$ cat config.mk
export PLATFORM = asap7
export DESIGN_NAME = area_bin_ctrl
export DESIGN_NICKNAME = d
export VERILOG_FILES = /design/src/rtl/area_bin_pkg.sv /design/src/rtl/area_bin_coord_cnt.sv /design/src/rtl/area_bin_ctrl.sv
export SDC_FILE = /design/constraint.sdc
export NUM_CORES = 1
export LEC_CHECK = 0
export ABC_AREA = 1
export BUFFER_PORTS_ARGS = -buffer_cell BUFx3_ASAP7_75t_R
export CORE_MARGIN = 2
export CORE_UTILIZATION = 35
export CORNER = BC
export DETAILED_ROUTE_END_ITERATION = 10
export PLACE_DENSITY = 0.64
export SLEW_MARGIN = 20
export SYNTH_ARGS = -nofsm -noshare
export SYNTH_HDL_FRONTEND = slang
export SYNTH_HIERARCHICAL = 1
export SYNTH_MINIMUM_KEEP_SIZE = 0
export SYNTH_SLANG_ARGS = --single-unit
$ cat constraint.sdc
# times in ps, capacitances in fF
create_clock -name video_clk -period 240 [get_ports video_clk]
set_input_delay 0 -clock video_clk [delete_from_list [all_inputs] [get_ports video_clk]]
set_output_delay 0 -clock video_clk [all_outputs]
set_load 0.5 [all_outputs]
$ cat src/rtl/area_bin_pkg.sv
// rtl/area_bin_pkg.sv - shared types and constants for the area binarization controller
// Contents: FSM state encoding, default pipeline latency, default coordinate
// width and the foreground-count width.
package area_bin_pkg;

  typedef enum logic [1:0] {
    ST_IDLE   = 2'd0,
    ST_SYNC   = 2'd1,
    ST_ACTIVE = 2'd2,
    ST_DONE   = 2'd3
  } state_e;

  localparam int PIPE_LAT_DEF = 4;
  localparam int DIM_W_DEF    = 12;
  localparam int FG_W         = 24;

endpackage

$ cat src/rtl/area_bin_coord_cnt.sv
// rtl/area_bin_coord_cnt.sv - saturating x/y window coordinate counters
// Ports:
//   clk_i, rst_ni    clock, asynchronous active-low reset
//   clr_i            synchronous clear of both counters (frame start)
//   de_i             window data enable
//   x_o, y_o         coordinate of the window currently presented on de_i
module area_bin_coord_cnt
  import area_bin_pkg::*;
#(
  parameter int DIM_W = DIM_W_DEF
) (
  input  logic             clk_i,
  input  logic             rst_ni,
  input  logic             clr_i,
  input  logic             de_i,
  output logic [DIM_W-1:0] x_o,
  output logic [DIM_W-1:0] y_o
);

  localparam logic [DIM_W-1:0] MAX_VAL = '1;

  logic             de_q;
  logic [DIM_W-1:0] x_q, x_d;
  logic [DIM_W-1:0] y_q, y_d;

  // x counts pixels within the line, y counts completed lines (advanced on
  // the falling edge of de). Both stick at all-ones so overlong lines or
  // frames stay inside the masked border instead of wrapping to zero.
  always_comb begin
    x_d = x_q;
    y_d = y_q;
    if (clr_i) begin
      x_d = '0;
      y_d = '0;
    end else if (de_i) begin
      if (x_q != MAX_VAL) x_d = x_q + 1'b1;
    end else if (de_q) begin
      x_d = '0;
      if (y_q != MAX_VAL) y_d = y_q + 1'b1;
    end
  end

  always_ff @(posedge clk_i or negedge rst_ni) begin
    if (!rst_ni) begin
      de_q <= 1'b0;
      x_q  <= '0;
      y_q  <= '0;
    end else begin
      de_q <= de_i;
      x_q  <= x_d;
      y_q  <= y_d;
    end
  end

  assign x_o = x_q;
  assign y_o = y_q;

endmodule

$ cat src/rtl/area_bin_ctrl.sv
// rtl/area_bin_ctrl.sv - frame-synchronous config, border mask and output stage for binarization
// Optional feature macro: AREA_BIN_STAT_EN (foreground pixel counter on fg_count).
// Ports:
//   video_clk, rst_n                       clock, asynchronous active-low reset
//   cfg_wr/en/offset/width/height          shadowed configuration write
//   matrix_vs, matrix_de                   3x3 window timing
//   bin_vs, bin_de, bin_data               datapath result, PIPE_LAT after matrix_de
//   ctrl_en, ctrl_offset                   frame-stable config to the datapath
//   out_vs, out_de, out_data               registered, border-masked result
//   cfg_ack, frame_done, busy, frame_err   status
//   fg_count                               foreground count of last completed frame
module area_bin_ctrl
  import area_bin_pkg::*;
#(
  parameter int PIPE_LAT = PIPE_LAT_DEF,
  parameter int DIM_W    = DIM_W_DEF
) (
  input  logic             video_clk,
  input  logic             rst_n,
  input  logic             cfg_wr,
  input  logic             cfg_en,
  input  logic [7:0]       cfg_offset,
  input  logic [DIM_W-1:0] cfg_width,
  input  logic [DIM_W-1:0] cfg_height,
  input  logic             matrix_vs,
  input  logic             matrix_de,
  input  logic             bin_vs,
  input  logic             bin_de,
  input  logic             bin_data,
  output logic             ctrl_en,
  output logic [7:0]       ctrl_offset,
  output logic             out_vs,
  output logic             out_de,
  output logic             out_data,
  output logic             cfg_ack,
  output logic             frame_done,
  output logic             busy,
  output logic             frame_err,
  output logic [FG_W-1:0]  fg_count
);

  localparam logic [DIM_W-1:0] MIN_DIM = DIM_W'(3);

  logic             vs_q;
  logic             vs_rise;
  logic             apply;
  logic             err_set;
  logic             pend_q;
  logic             sh_en_q;
  logic [7:0]       sh_off_q;
  logic [DIM_W-1:0] sh_w_q, sh_h_q;
  logic             en_q;
  logic [7:0]       off_q;
  logic [DIM_W-1:0] w_q, h_q;
  logic             ack_q;
  logic             err_q;
  state_e           state_q, state_d;
  logic             busy_c, done_c;
  logic [DIM_W-1:0] x, y;
  logic             last_px;
  logic             mask;
  logic [PIPE_LAT-1:0] mask_pipe_q;
  logic             mask_dly;
  logic             out_vs_q, out_de_q, out_data_q;

  assign vs_rise = matrix_vs & ~vs_q;
  // A write landing on the frame edge only refreshes the shadow; it waits
  // for the following frame so the datapath never sees a half-applied set.
  assign apply   = vs_rise & pend_q & ~cfg_wr;
  assign err_set = (state_q == ST_ACTIVE) & vs_rise;

  always_ff @(posedge video_clk or negedge rst_n) begin
    if (!rst_n) begin
      vs_q     <= 1'b0;
      pend_q   <= 1'b0;
      sh_en_q  <= 1'b0;
      sh_off_q <= '0;
      sh_w_q   <= '0;
      sh_h_q   <= '0;
      en_q     <= 1'b0;
      off_q    <= '0;
      w_q      <= '0;
      h_q      <= '0;
      ack_q    <= 1'b0;
      err_q    <= 1'b0;
    end else begin
      vs_q  <= matrix_vs;
      ack_q <= apply;
      if (cfg_wr) begin
        sh_en_q  <= cfg_en;
        sh_off_q <= cfg_offset;
        sh_w_q   <= cfg_width;
        sh_h_q   <= cfg_height;
      end
      if (cfg_wr)     pend_q <= 1'b1;
      else if (apply) pend_q <= 1'b0;
      if (apply) begin
        en_q  <= sh_en_q;
        off_q <= sh_off_q;
        w_q   <= sh_w_q;
        h_q   <= sh_h_q;
      end
      if (err_set)     err_q <= 1'b1;
      else if (cfg_wr) err_q <= 1'b0;
    end
  end

  // Counters restart on every frame edge, which covers both SYNC->ACTIVE
  // and the aborted-frame restart inside ACTIVE.
  area_bin_coord_cnt #(
    .DIM_W (DIM_W)
  ) u_coord (
    .clk_i  (video_clk),
    .rst_ni (rst_n),
    .clr_i  (vs_rise),
    .de_i   (matrix_de),
    .x_o    (x),
    .y_o    (y)
  );

  assign last_px = (x == w_q - 1'b1) && (y == h_q - 1'b1);

  always_comb begin
    state_d = state_q;
    busy_c  = 1'b0;
    done_c  = 1'b0;
    case (state_q)
      ST_IDLE: begin
        if (en_q) state_d = ST_SYNC;
      end
      ST_SYNC: begin
        busy_c = 1'b1;
        if (!en_q)        state_d = ST_IDLE;
        else if (vs_rise) state_d = ST_ACTIVE;
      end
      ST_ACTIVE: begin
        busy_c = 1'b1;
        if (!vs_rise && matrix_de && last_px) state_d = ST_DONE;
      end
      ST_DONE: begin
        done_c  = 1'b1;
        state_d = en_q ? ST_SYNC : ST_IDLE;
      end
      default: state_d = ST_IDLE;
    endcase
  end

  always_ff @(posedge video_clk or negedge rst_n) begin
    if (!rst_n) state_q <= ST_IDLE;
    else        state_q <= state_d;
  end

  // Border windows have incomplete 3x3 neighbourhoods; degenerate frames
  // (width or height under 3) have no interior at all.
  assign mask = (w_q < MIN_DIM) || (h_q < MIN_DIM) ||
                (x == '0) || (x >= w_q - 1'b1) ||
                (y == '0) || (y >= h_q - 1'b1);

  always_ff @(posedge video_clk or negedge rst_n) begin
    if (!rst_n) begin
      mask_pipe_q <= '0;
    end else begin
      mask_pipe_q[0] <= mask;
      for (int i = 1; i < PIPE_LAT; i++) mask_pipe_q[i] <= mask_pipe_q[i-1];
    end
  end

  assign mask_dly = mask_pipe_q[PIPE_LAT-1];

  always_ff @(posedge video_clk or negedge rst_n) begin
    if (!rst_n) begin
      out_vs_q   <= 1'b0;
      out_de_q   <= 1'b0;
      out_data_q <= 1'b0;
    end else begin
      out_vs_q   <= bin_vs;
      out_de_q   <= bin_de;
      out_data_q <= bin_data & ~mask_dly & en_q & bin_de;
    end
  end

`ifdef AREA_BIN_STAT_EN
  logic [FG_W-1:0] acc_q;
  logic [FG_W-1:0] fg_q;

  always_ff @(posedge video_clk or negedge rst_n) begin
    if (!rst_n) begin
      acc_q <= '0;
      fg_q  <= '0;
    end else begin
      if (vs_rise) acc_q <= '0;
      else if ((state_q == ST_ACTIVE) && out_data_q && (acc_q != '1)) acc_q <= acc_q + 1'b1;
      if (state_q == ST_DONE) fg_q <= acc_q;
    end
  end

  assign fg_count = fg_q;
`else
  assign fg_count = '0;
`endif

  assign ctrl_en     = en_q;
  assign ctrl_offset = off_q;
  assign out_vs      = out_vs_q;
  assign out_de      = out_de_q;
  assign out_data    = out_data_q;
  assign cfg_ack     = ack_q;
  assign frame_done  = done_c;
  assign busy        = busy_c;
  assign frame_err   = err_q;

endmodule
### After elaboration in Yosys (flattened, before gate mapping)

Cells that the tools add are included.

* bits in registers: 104
* latch bits: 0
* RAM bits: 0
* memory bits (read-only): 0
* logic and storage cells: 91
* memories kept: 0

* add/sub/neg operators: 4
* $mul: 0
* div/mod/pow operators: 0
* order comparisons: 4
* equality and inequality tests: 12
* shift operators: 0
* mux-type cells: 20
* bitwise gates (word level): 10
* reduce and logical (&&, ||, !) cells: 21

Operators with widths (number)
* $mux 12: 8
* $add 12x1->12 const B: 2
* $eq 12x12->1: 2
* $ge 12x12->1: 2
* $logic_not 12->1: 2
* $lt 12x2->1 const B: 2
* $ne 12x12->1 const B: 2
* $sub 12x1->12 const B: 2
* $mux 2: 4
* $pmux 2 s4: 1
* $reduce_bool 2->1: 4
* $and 1x1->1: 7
* $mux 1: 7
* $reduce_and 3->1: 2
* $logic_or 1x1->1: 5
* $eq 2x2->1 const B: 2
* $ne 2x1->1 const B: 2
* $logic_and 1x1->1: 3
* $ne 3x1->1 const B: 1
* $ne 3x3->1 const B: 1
* $not 1->1: 3
* $reduce_bool 3->1: 1
* $eq 2x1->1 const B: 1
* $logic_not 2->1: 1
* 4 further kinds: 4

### Depth between registers and ports, before layout

Gate-level depths: netlist of the first run.

* depth in word-level cells: 7
* depth in mapped cells: 12

### By module

The synthesis of the first run kept the hierarchy.

By module, submodules not included
* area_bin_ctrl: instances 1, cells each 577, area an instance 75.495 µm², sequential area each 29.947 µm²
* area_bin_coord_cnt: instances 1, cells each 190, area an instance 24.276 µm², sequential area each 9.477 µm²

### Least setup slack after synthesis of the first run

OpenSTA, ideal clock, no wires.

* path kind: flip-flop to flip-flop
* start point: reg w_q[4]
* end point: reg mask_pipe_q[0]
* library setup time: 15.3 ps
* arrival: 219.5 ps
* data required time: 224.7 ps
* path slack: 5.2 ps
* cell stages (with the launch flop): 12
* path buffers: 0
* clock period less this slack: 234.8 ps
* path through: DFFASRHQNx1 NAND2x1 NOR2x1 NAND2x2 NAND2x1 AOI21x1 NOR2x1 NOR2x2 AOI21x1 NAND2x1 NAND2x1 NAND3x1

* longest elaborated chain between the ends: 6

Ends and longest elaborated chain
* start, declared: line area_bin_ctrl.sv:54 `logic [DIM_W-1:0] w_q, h_q;`
* start signal, assigned: line area_bin_ctrl.sv:100 `w_q <= sh_w_q;`
* parallel branches: the longest is 3 deep, another holds $sub 12x1->12
* $logic_or 1x1->1 (*) (2 in a row): line area_bin_ctrl.sv:156 `(x == '0) || (x >= w_q - 1'b1) ||`
* $logic_or 1x1->1 (*): line area_bin_ctrl.sv:157 `(y == '0) || (y >= h_q - 1'b1);`
* via mask: line area_bin_ctrl.sv:61 `logic mask;`
* end signal, assigned: line area_bin_ctrl.sv:163 `mask_pipe_q[0] <= mask;`
* end, declared: line area_bin_ctrl.sv:62 `logic [PIPE_LAT-1:0] mask_pipe_q;`

Mark *: on every way through the listed nets, which the timed path passes.
A chain may end at the register's enable or synchronous reset.

### Worst setup path after layout of the first run

* start point: reg w_q[2]
* end point: reg mask_pipe_q[0]

Same word-level chain as after synthesis.

==> flow_metrics.py, run 1 <==
metrics = {
    "synth": {
        "synth_fa_ha_area_frac": 0.00263,
        "synthCells": 767,
        "async_flop_share": 1.00,
        "synth-main-ff-cell": "DFFASRHQNx1",
        "synth_xor_area_frac": 0.0243,
        "synth_area_um2": 99.8,
        "synth-seq-area-share": 0.395,
        "yosysUniqueCellTypes": 35,
        "synth_warnings": 33,
        "ys_ff_latch": 104,
        "avgSynthCellArea_um2": 0.130,
        "yosys.area_share.simple": 0.304,
        "synth_comb_area_leader": "simple AND/OR/NAND/NOR gates",
        "synth_compound_area_frac": 0.183,
    },
    "clock_tree": {
        "clockRootBuffer": "BUFx4",
        "clkTransAtPathRegs_ps": 29,
        "cts_tree": "built",
        "htreeDepth": 3,
        "cts_buffer_depth": 2,
        "clkLatencyLatePin_ps": 53,
        "tritoncts.num_buffers": 9,
        "clock_sinks": 104,
    },
    "power_and_ir_drop": {
        "powerDensity_nw_per_um2": 15100,
        "vdd_drop_max_v": 0.00639,
        "p_leak_nw": 63.5,
    },
    "floorplan": {
        "start_util": 0.361,
        "rows": 61,
        "die_area_um2": 436,
        "core_um2": 277,
        "die_x_um": 20.9,
        "pin_count": 81,
        "die_h_um": 20.9,
    },
    "placement": {
        "numPortBuffers": 56,
        "gp_congestion": 0.557,
        "dpl_cell_area_um2": 113,
        "dp_hpwl_mm": 1.43,
        "place_ws_ps": 13.9,
        "post-place-cells": 1057,
    },
    "critical_path": {
        "worstPathMaxFanout": 7,
        "cp_top_family": "simple AND/OR/NAND/NOR gates",
        "crit_top_cell": "NAND2x1",
        "max_stage_delay_ps": 56,
        "arrival_ps": 270,
        "critPathBufInv": 1,
        "end_kind": "flop",
        "slowest_stage": "DFFASRHQNx1",
        "cp.required_ps": 278,
        "rr_worst_depth": 11,
        "critPathKind": "flop to flop",
        "r2r-start": "w_q[2]",
        "r2r_end": "mask_pipe_q[0]",
        "critPathLaunchType": "flop",
        "regToRegSetupSlack_ps": 8,
        "path_cells": "NAND2x2, NOR2x2, BUFx3, XOR2x2, NAND2x1, NAND2x1, NOR2x1, NAND3x1, NAND2x1, NAND2x1, NAND3x1",
    },
    "detailed_routing": {
        "ant_nets": 0,
        "vias": 7222,
        "drc": 0,
        "dr.pass1.iters": 4,
        "drt_iter0_markers": 148,
        "viasPerCell": 5.81,
        "routed_wl_mm": 1.99,
        "wire_per_inst_um": 1.60,
    },
    "timing": {
        "hold_violations": 0,
        "setup_viol": 0,
        "period_needed_ps": 232,
        "worst_pin_slew_ps": 150,
        "setup_tns_ps": 0,
        "fmax_ghz": 4.30,
        "worst_slack_ps": 7.60,
        "grt_setup_unrepaired": "false",
        "skew_ps": 5.90,
        "fin_crit_sh": 0.968,
        "drv_slew": 0,
        "relSlewSlack": 0.530,
    },
    "grt": {
        "grt_max_degree": 68,
        "grt.total_usage": 0.0563,
        "grt_pass1_wl_mm": 3.25,
        "grt_pass1_vias": 6796,
        "gr-total-overflow": 0,
    },
    "worst_hold_path": {
        "min_from": "cfg_height[3]",
        "holdPathEnd": "sh_h_q[3]",
        "hold_path_class": "input port to flop",
        "worst_hold_path.num_cells": 6,
    },
    "final_layout": {
        "final_cell_area_um2": 128,
        "synthToLayoutAreaGrowth_pct": 28.1,
        "utilization": 0.462,
        "diodes": 0,
        "drive_above_1_share": 0.303,
        "fin_cells": 1244,
        "layout.nets": 1158,
    },
    "job": {
        "drv_cap": 0,
    },
    "run_status": {
        "status": "completed",
    },
}
## cell families (layout without fill, tap and decap cells)
| group | count (synthesis) | in the layout |
|---|---|---|
| and+or+nand+nor | 304 | 304 |
| other | 3 | 128 |
| AOI/OAI and AO/OA | 176 | 176 |
| DFF | 104 | 104 |
| buffers and inverters | 163 | 393 |
| xor gates and xnor gates | 15 | 15 |
| adders and majority gates | 2 | 2 |
## synthesized netlist by cell type, types with 2 or more instances
cell | count | area, um^2
NOR2x1 | 128 | 11.2
INVx1 | 114 | 4.99
DFFASRHQNx1 | 104 | 39.4
NAND2x1 | 84 | 7.35
AO21x1 | 79 | 6.91
OAI21x1 | 50 | 5.83
AOI21x1 | 41 | 4.78
BUFx2 | 41 | 2.99
NAND3x1 | 23 | 3.69
AND2x2 | 16 | 1.40
AND3x1 | 13 | 1.14
XOR2x2 | 13 | 2.08
NAND2x2 | 12 | 1.75
NOR3x1 | 10 | 1.60
NOR2x2 | 6 | 0.875
AND4x1 | 4 | 0.408
OA21x2 | 4 | 0.408
OR3x1 | 3 | 0.262
BUFx3 | 2 | 0.175
INVx2 | 2 | 0.117
MAJx2 | 2 | 0.262
OR2x2 | 2 | 0.175
TIEHIx1 | 2 | 0.0875
## stage by stage
stage          power (mW)  hold WS [ps]
6_report             1.93          3.11
5_1_grt              2.00         0.295
4_1_cts              1.93         0.247
3_5_place_dp         1.48         0.454
3_3_place_gp         1.48         0.472
2_1_floorplan        1.34         -16.9
## repair_timing
item / 4_1_cts / 5_1_grt
hold buffers: 167 / 2
setup buffers: 0 / 2
gates resized for setup: 0 / 2
endpoints found under the hold margin: 85 / 9
setup endpoints to repair: 0 / 2
## how the worst max path moves through the flow
stage / from / to / slack, ps / cells after the start
after global routing: w_q[2] / mask_pipe_q[0] / 0.3 / 11
final: w_q[2] / mask_pipe_q[0] / 8 / 11
after detailed placement: w_q[3] / mask_pipe_q[0] / 14 / 11
after floorplan: w_q[4] / mask_pipe_q[0] / 5 / 11
after global placement: w_q[3] / mask_pipe_q[0] / 16 / 11
after CTS: w_q[3] / mask_pipe_q[0] / 7 / 11
## tightest hold or removal path, cell delays in order
cell,delay (ps)
BUFx2,11
BUFx2,12
BUFx3,11
BUFx2,12
AO21x1,13
BUFx2,13
## cell type report
type	instances	area [um^2]
fillers	1338	149
multi-input cells	497	51.5
flip-flops and latches	104	39.4
repair buffers	260	20.5
tie cells	128	5.60
inverters	117	5.26
well taps	122	3.56
clock inverters	6	1.08
clock buffers	10	0.991
## sequential cells by signal, summed over array words and instances, names as in the netlist, 2 cells and up
name,flops
u_coord/y_o,12
sh_h_q,12
sh_off_q,8
mask_pipe_q,4
u_coord/x_o,12
ctrl_offset,8
w_q,12
h_q,12
sh_w_q,12
state_q,2
## layer usage
metal	routed length, um	share of wire	GRT usage
M6	0	0	0
M5	36	0.018	0.0101
M2	823	0.41	0.128
M3	954	0.48	0.114
M7	0	0	0
M4	172	0.087	0.0221
## cells in the final DEF, fill, tap and decap left out, drive strengths merged, types with 10 or more instances in the layout
| cell | synthesis | final |
|---|---|---|
| AND2 | 16 | 16 |
| AND3 | 13 | 13 |
| AO21 | 79 | 79 |
| AOI21 | 41 | 41 |
| BUF | 46 | 270 |
| DFFASRHQN | 104 | 104 |
| INV | 117 | 121 |
| NAND2 | 96 | 96 |
| NAND3 | 24 | 24 |
| NOR2 | 134 | 134 |
| NOR3 | 10 | 10 |
| OAI21 | 50 | 50 |
| TIEHI | 2 | 104 |
| TIELO | 1 | 24 |
| XOR2 | 14 | 14 |
## where the power goes
part / internal, mW / switching [mW]
Clock: 0.122 / 0.259
Combinational: 0.381 / 0.479
Sequential: 0.604 / 0.0814
(Power assumes the default switching activity.)
==> run 2: changes to the inputs <==
Settings changed: ABC_AREA 1 to 0.
==> flow_metrics.py, run 2 <==
metrics = {
    "run_status": {
        "status": "completed",
    },
    "critical_path": {
        "regToRegSetupSlack_ps": 5,
        "cp.required_ps": 290,
        "critPathKind": "flop to flop",
        "end_kind": "flop",
        "worstPathMaxFanout": 7,
        "arrival_ps": 285,
        "critPathLaunchType": "flop",
    },
    "timing": {
        "relSlewSlack": 0.491,
        "setup_tns_ps": 0,
        "period_needed_ps": 235,
        "setup_viol": 0,
        "worst_pin_slew_ps": 163,
        "skew_ps": 4.39,
        "grt_setup_unrepaired": "false",
        "fin_crit_sh": 0.979,
        "fmax_ghz": 4.26,
        "drv_slew": 0,
        "hold_violations": 0,
    },
    "synth": {
        "yosysUniqueCellTypes": 46,
        "synth_area_um2": 94.0,
        "synthCells": 683,
        "synth_top_cells_by_area": "DFFASRHQNx1, AO21x1, NOR2x1",
        "avgSynthCellArea_um2": 0.138,
        "synth-seq-area-share": 0.419,
        "yosys.area.top_type": "DFFASRHQNx1",
        "synthTopCellsByCount": "DFFASRHQNx1, INVx1, AO21x1, BUFx2, NOR2x1",
        "async_flop_share": 1.00,
        "synth.most_common_cell": "DFFASRHQNx1",
        "synth-main-ff-cell": "DFFASRHQNx1",
        "synth_top_area_frac": 0.419,
        "synth_warnings": 33,
        "ys_ff_latch": 104,
    },
    "floorplan": {
        "start_util": 0.356,
        "core_um2": 264,
        "die_x_um": 20.4,
        "die_h_um": 20.4,
        "rows": 60,
        "pin_count": 81,
        "die_area_um2": 416,
    },
    "detailed_routing": {
        "vias": 7354,
        "ant_nets": 0,
        "dr.pass1.iters": 4,
        "wire_per_inst_um": 1.71,
        "drt_iter0_markers": 208,
        "drc": 0,
        "routed_wl_mm": 2.00,
        "viasPerCell": 6.31,
    },
    "power_and_ir_drop": {
        "vdd_drop_max_v": 0.00559,
        "p_leak_nw": 64.2,
        "powerDensity_nw_per_um2": 15600,
    },
    "final_layout": {
        "final_common_cell": "BUFx2",
        "layout.nets": 1082,
        "drive_above_1_share": 0.417,
        "fin_cells": 1166,
        "fillers": 1274,
        "final_cell_mix": "BUFx2, BUFx3, DFFASRHQNx1, TIEHIx1, INVx1",
        "diodes": 0,
        "synthToLayoutAreaGrowth_pct": 31.3,
    },
    "placement": {
        "dp_hpwl_mm": 1.41,
        "numPortBuffers": 56,
        "post-place-cells": 979,
        "gp_congestion": 0.569,
    },
    "worst_hold_path": {
        "hold_path_class": "input port to flop",
    },
    "clock_tree": {
        "clock_sinks": 104,
        "clkLatencyLatePin_ps": 52,
        "cts_buffer_depth": 2,
        "tritoncts.num_buffers": 9,
        "clkTransAtPathRegs_ps": 26,
        "cts_tree": "built",
        "htreeDepth": 3,
        "clockRootBuffer": "BUFx4",
    },
    "grt": {
        "grt_max_degree": 69,
        "grt_pass1_vias": 6602,
        "gr-total-overflow": 0,
        "grt_pass1_wl_mm": 3.26,
        "grt.total_usage": 0.0583,
    },
    "job": {
        "drv_cap": 0,
    },
}
## run 2: changes by cell type after synthesis, moves of 17 or more
cell	previous run	this run
AOI21x1	41	20
INVx1	114	75
OAI21x1	50	13
NAND2x1	84	33
NOR2x1	128	49
NAND3x1	23	3
AND2x2	16	33
OA21x2	4	37
OR3x1	3	27
## run 2: layout make-up
type                            count  area, um^2  share of cell area
Clock buffer                       10        1.09             0.00886
Sequential cell                   104        39.4               0.319
Tap cell                          120        3.50              0.0283
Multi-Input combinational cell    437        45.9               0.372
Tie cell                          128        5.60              0.0454
Clock inverter                      6        1.79              0.0145
Timing Repair Buffer              286        22.8               0.185
Inverter                           75        3.28              0.0266
## run 2: metal layers
layer	vias to the layer above	wire (um)	GRT usage
M7	-	0	0
M6	0	0	0
M5	0	54	0.0136
M4	56	180	0.0182
M3	345	947	0.112
M2	4038	815	0.142
M1	2915	-	-
## run 2: repair_timing
action / 4_1_cts / 5_1_grt
setup endpoints to repair: 1 / 1
endpoints found under the hold margin: 113 / 0
resized for setup: 0 / 2
hold buffers: 162 / 0
setup buffers: 2 / 7
pin swaps: 0 / 3
## run 2: critical path, stage by stage, from the launching register on
cell and delay (ps):
DFFASRHQNx1 53, AND4x2 27, BUFx3 17, AO221x1 18, OA211x2 28, AO32x1 25, MAJx2 20, OR4x1 28
AO211x2 17
## run 2: logic make-up after synthesis
logic type	share of synthesized area
simple gates	0.236
xor+xnor	0.0329
buf+inv	0.0910
flops	0.419
fa+ha+maj	0.00140
other cells	0.00140
compound gates	0.218
## run 2: path summary, 6_finish.rpt
kind | from | cells after the start | endpoint
worst max-delay path | h_q[4] | 8 | mask_pipe_q[0]
worst min-delay path | bin_data | 6 | out_data
worst max register to register | h_q[4] | 8 | mask_pipe_q[0]
worst min register to register | mask_pipe_q[2] | 1 | mask_pipe_q[3]
max in group asynchronous | rst_n | 5 | w_q[7]
min in group asynchronous | rst_n | 6 | ctrl_en
## run 2: power by group
part	internal, mW	switching (mW)
clock	0.139	0.265
sequential	0.652	0.0707
combinational	0.437	0.358
total	1.23	0.693
## run 2: through the flow
stage	util	setup WS, ps	hold WS, ps	instance area (um^2)	total power [mW]
floorplan	-	0.363	-16.9	99.5	1.30
global placement	0.408	4.11	0.290	108	1.44
detailed placement	0.408	3.68	0.291	108	1.45
CTS	0.465	0.269	0.198	123	1.91
global route	0.467	0.569	0.896	123	1.99
finish	0.467	5.07	2.64	123	1.92
==> run 3: changes to the inputs <==
Settings changed: ABC_AREA 0 to 1, PLACE_DENSITY 0.64 to unset, PLACE_DENSITY_LB_ADDON set to 0.2, SETUP_SLACK_MARGIN set to 2.0.
==> flow_metrics.py, run 3 (same netlist as run 1, synthesis figures left out) <==
metrics = {
    "run_status": {
        "status": "completed",
    },
    "grt": {
        "grt_max_degree": 68,
        "grt.total_usage": 0.0568,
        "gr-total-overflow": 0,
        "grt_pass1_wl_mm": 3.26,
        "grt_pass1_vias": 6738,
    },
    "detailed_routing": {
        "dr_wl_m4_um": 151,
        "dr.pass1.iters": 3,
        "routed_wl_mm": 1.98,
        "wl_m2_um": 858,
        "vias": 7165,
        "wire_per_inst_um": 1.59,
        "dr.max_layer_used": "M5",
        "ant_nets": 0,
        "viasPerCell": 5.76,
        "dr_wl_m3_um": 914,
        "drt_iter0_markers": 103,
        "drc": 0,
    },
    "critical_path": {
        "cp_top_family": "simple AND/OR/NAND/NOR gates",
        "worstPathMaxFanout": 6,
        "arrival_ps": 279,
        "critPathKind": "flop to flop",
        "r2r-start": "w_q[2]",
        "r2r_end": "state_q[0]",
        "rr_worst_depth": 11,
        "crit_top_cell": "NAND2x1",
        "critPathBufInv": 1,
        "max_stage_delay_ps": 54,
        "cp.required_ps": 288,
        "slowest_stage": "DFFASRHQNx1",
        "end_kind": "flop",
        "critPathLaunchType": "flop",
        "path_cells": "NAND2x2, NOR2x2, BUFx3, XOR2x2, NAND2x1, NAND2x1, NOR2x1, NAND2x1, NOR2x1, NAND3x1, OAI21x1",
        "regToRegSetupSlack_ps": 9,
    },
    "clock_tree": {
        "clock_sinks": 104,
        "cts_buffer_depth": 2,
        "cts_tree": "built",
        "clockRootBuffer": "BUFx4",
        "clkTransAtPathRegs_ps": 24,
        "clkLatencyLatePin_ps": 52,
        "htreeDepth": 3,
        "tritoncts.num_buffers": 9,
    },
    "job": {
        "drv_cap": 0,
    },
    "final_layout": {
        "drive_above_1_share": 0.302,
        "multi_input_area_um2": 51.3,
        "synthToLayoutAreaGrowth_pct": 27.8,
        "layout.nets": 1160,
        "fillers": 1507,
        "ff_latch_area_um2": 39.4,
        "diodes": 0,
        "final_cell_mix": "BUFx2, NOR2x1, INVx1",
        "final_common_cell": "BUFx2",
    },
    "timing": {
        "drv_slew": 0,
        "skew_ps": 3.73,
        "setup_tns_ps": 0,
        "worst_pin_slew_ps": 162,
        "grt_setup_unrepaired": "false",
        "worst_slack_ps": 8.82,
        "setup_viol": 0,
        "relSlewSlack": 0.493,
        "fmax_ghz": 4.33,
        "fin_crit_sh": 0.963,
        "period_needed_ps": 231,
        "hold_violations": 0,
    },
    "placement": {
        "gp_congestion": 0.546,
        "numPortBuffers": 56,
        "place_ws_ps": 13.1,
        "dp_hpwl_mm": 1.45,
    },
    "worst_hold_path": {
        "worst_hold_path.num_cells": 6,
        "min_from": "cfg_width[8]",
        "hold_path_class": "input port to flop",
        "holdPathEnd": "sh_w_q[8]",
    },
    "floorplan": {
        "rows": 61,
        "start_util": 0.361,
        "die_area_um2": 436,
        "pin_count": 81,
        "core_um2": 277,
        "die_x_um": 20.9,
        "die_h_um": 20.9,
    },
    "power_and_ir_drop": {
        "p_leak_nw": 63.6,
        "powerDensity_nw_per_um2": 14900,
        "power_mw": 1.90,
        "vdd_drop_max_v": 0.00415,
    },
}
[run 3: cell count changes in the layout (fill, tap and decap cells not counted), moves of 14 or more]
cell	before	now
AND2x2	33	16
AND4x1	18	4
AO21x1	63	79
AOI21x1	20	41
BUFx3	121	92
INVx1	75	113
NAND2x1	33	83
NAND3x1	3	23
NOR2x1	49	128
OA211x2	15	0
OA21x2	37	4
OAI21x1	13	50
OR3x1	27	3
[run 3: per-layer routing]
layer | track usage | up-vias
M3 | 0.106 | 233
M1 | - | 2952
M4 | 0.0234 | 51
M7 | 0 | -
M6 | 0 | 0
M5 | 0.0146 | 0
M2 | 0.134 | 3929
[run 3: repair_timing]
| item | in CTS | in global routing |
|---|---|---|
| setup buffers | 0 | 1 |
| setup endpoints to repair | 0 | 2 |
| gates resized for setup | 0 | 1 |
| hold buffers | 166 | 1 |
| hold endpoints to repair | 86 | 3 |
[run 3: how the worst max path moves through the flow]
stage | start | end | slack [ps] | cells after the start
2_1_floorplan | w_q[4] | mask_pipe_q[0] | 5 | 11
3_3_place_gp | w_q[2] | state_q[0] | 15 | 11
3_5_place_dp | w_q[2] | state_q[0] | 13 | 11
4_1_cts | w_q[2] | state_q[0] | 9 | 11
5_1_grt | w_q[2] | mask_pipe_q[0] | 2 | 11
6_report | w_q[2] | state_q[0] | 9 | 11
[run 3: per-stage QoR]
stage / instances / util / cell area (um^2) / hold WS [ps]
3_5_place_dp: 1062 / 0.410 / 114 / 0.385
3_3_place_gp: 1062 / 0.410 / 114 / 0.311
5_1_grt: 1244 / 0.461 / 128 / 1.20
6_report: 1244 / 0.461 / 128 / 4.21
2_1_floorplan: 892 / - / 105 / -16.9
4_1_cts: 1242 / 0.460 / 127 / 0.0996
[run 3: area by class of cell]
type                    count  share of cell area
clock buffers              10             0.00858
inverters                 117              0.0413
clock inverters             4             0.00446
tie cells                 128              0.0439
multi-input cells         497               0.403
well taps                 122              0.0279
repair buffers            262               0.162
flip-flops and latches    104               0.309
[run 3: where the power goes]
| group | total [mW] | switching, mW | internal [mW] |
|---|---|---|---|
| clock network | 0.354 | 0.233 | 0.121 |
| logic | 0.862 | 0.477 | 0.385 |
| registers | 0.682 | 0.0782 | 0.604 |
| total | 1.90 | 0.788 | 1.11 |
[run 3: tightest hold or removal path, cell delays in order]
cell	delay, ps
BUFx2	10
BUFx2	12
BUFx3	11
BUFx2	12
AO21x1	13
BUFx2	12
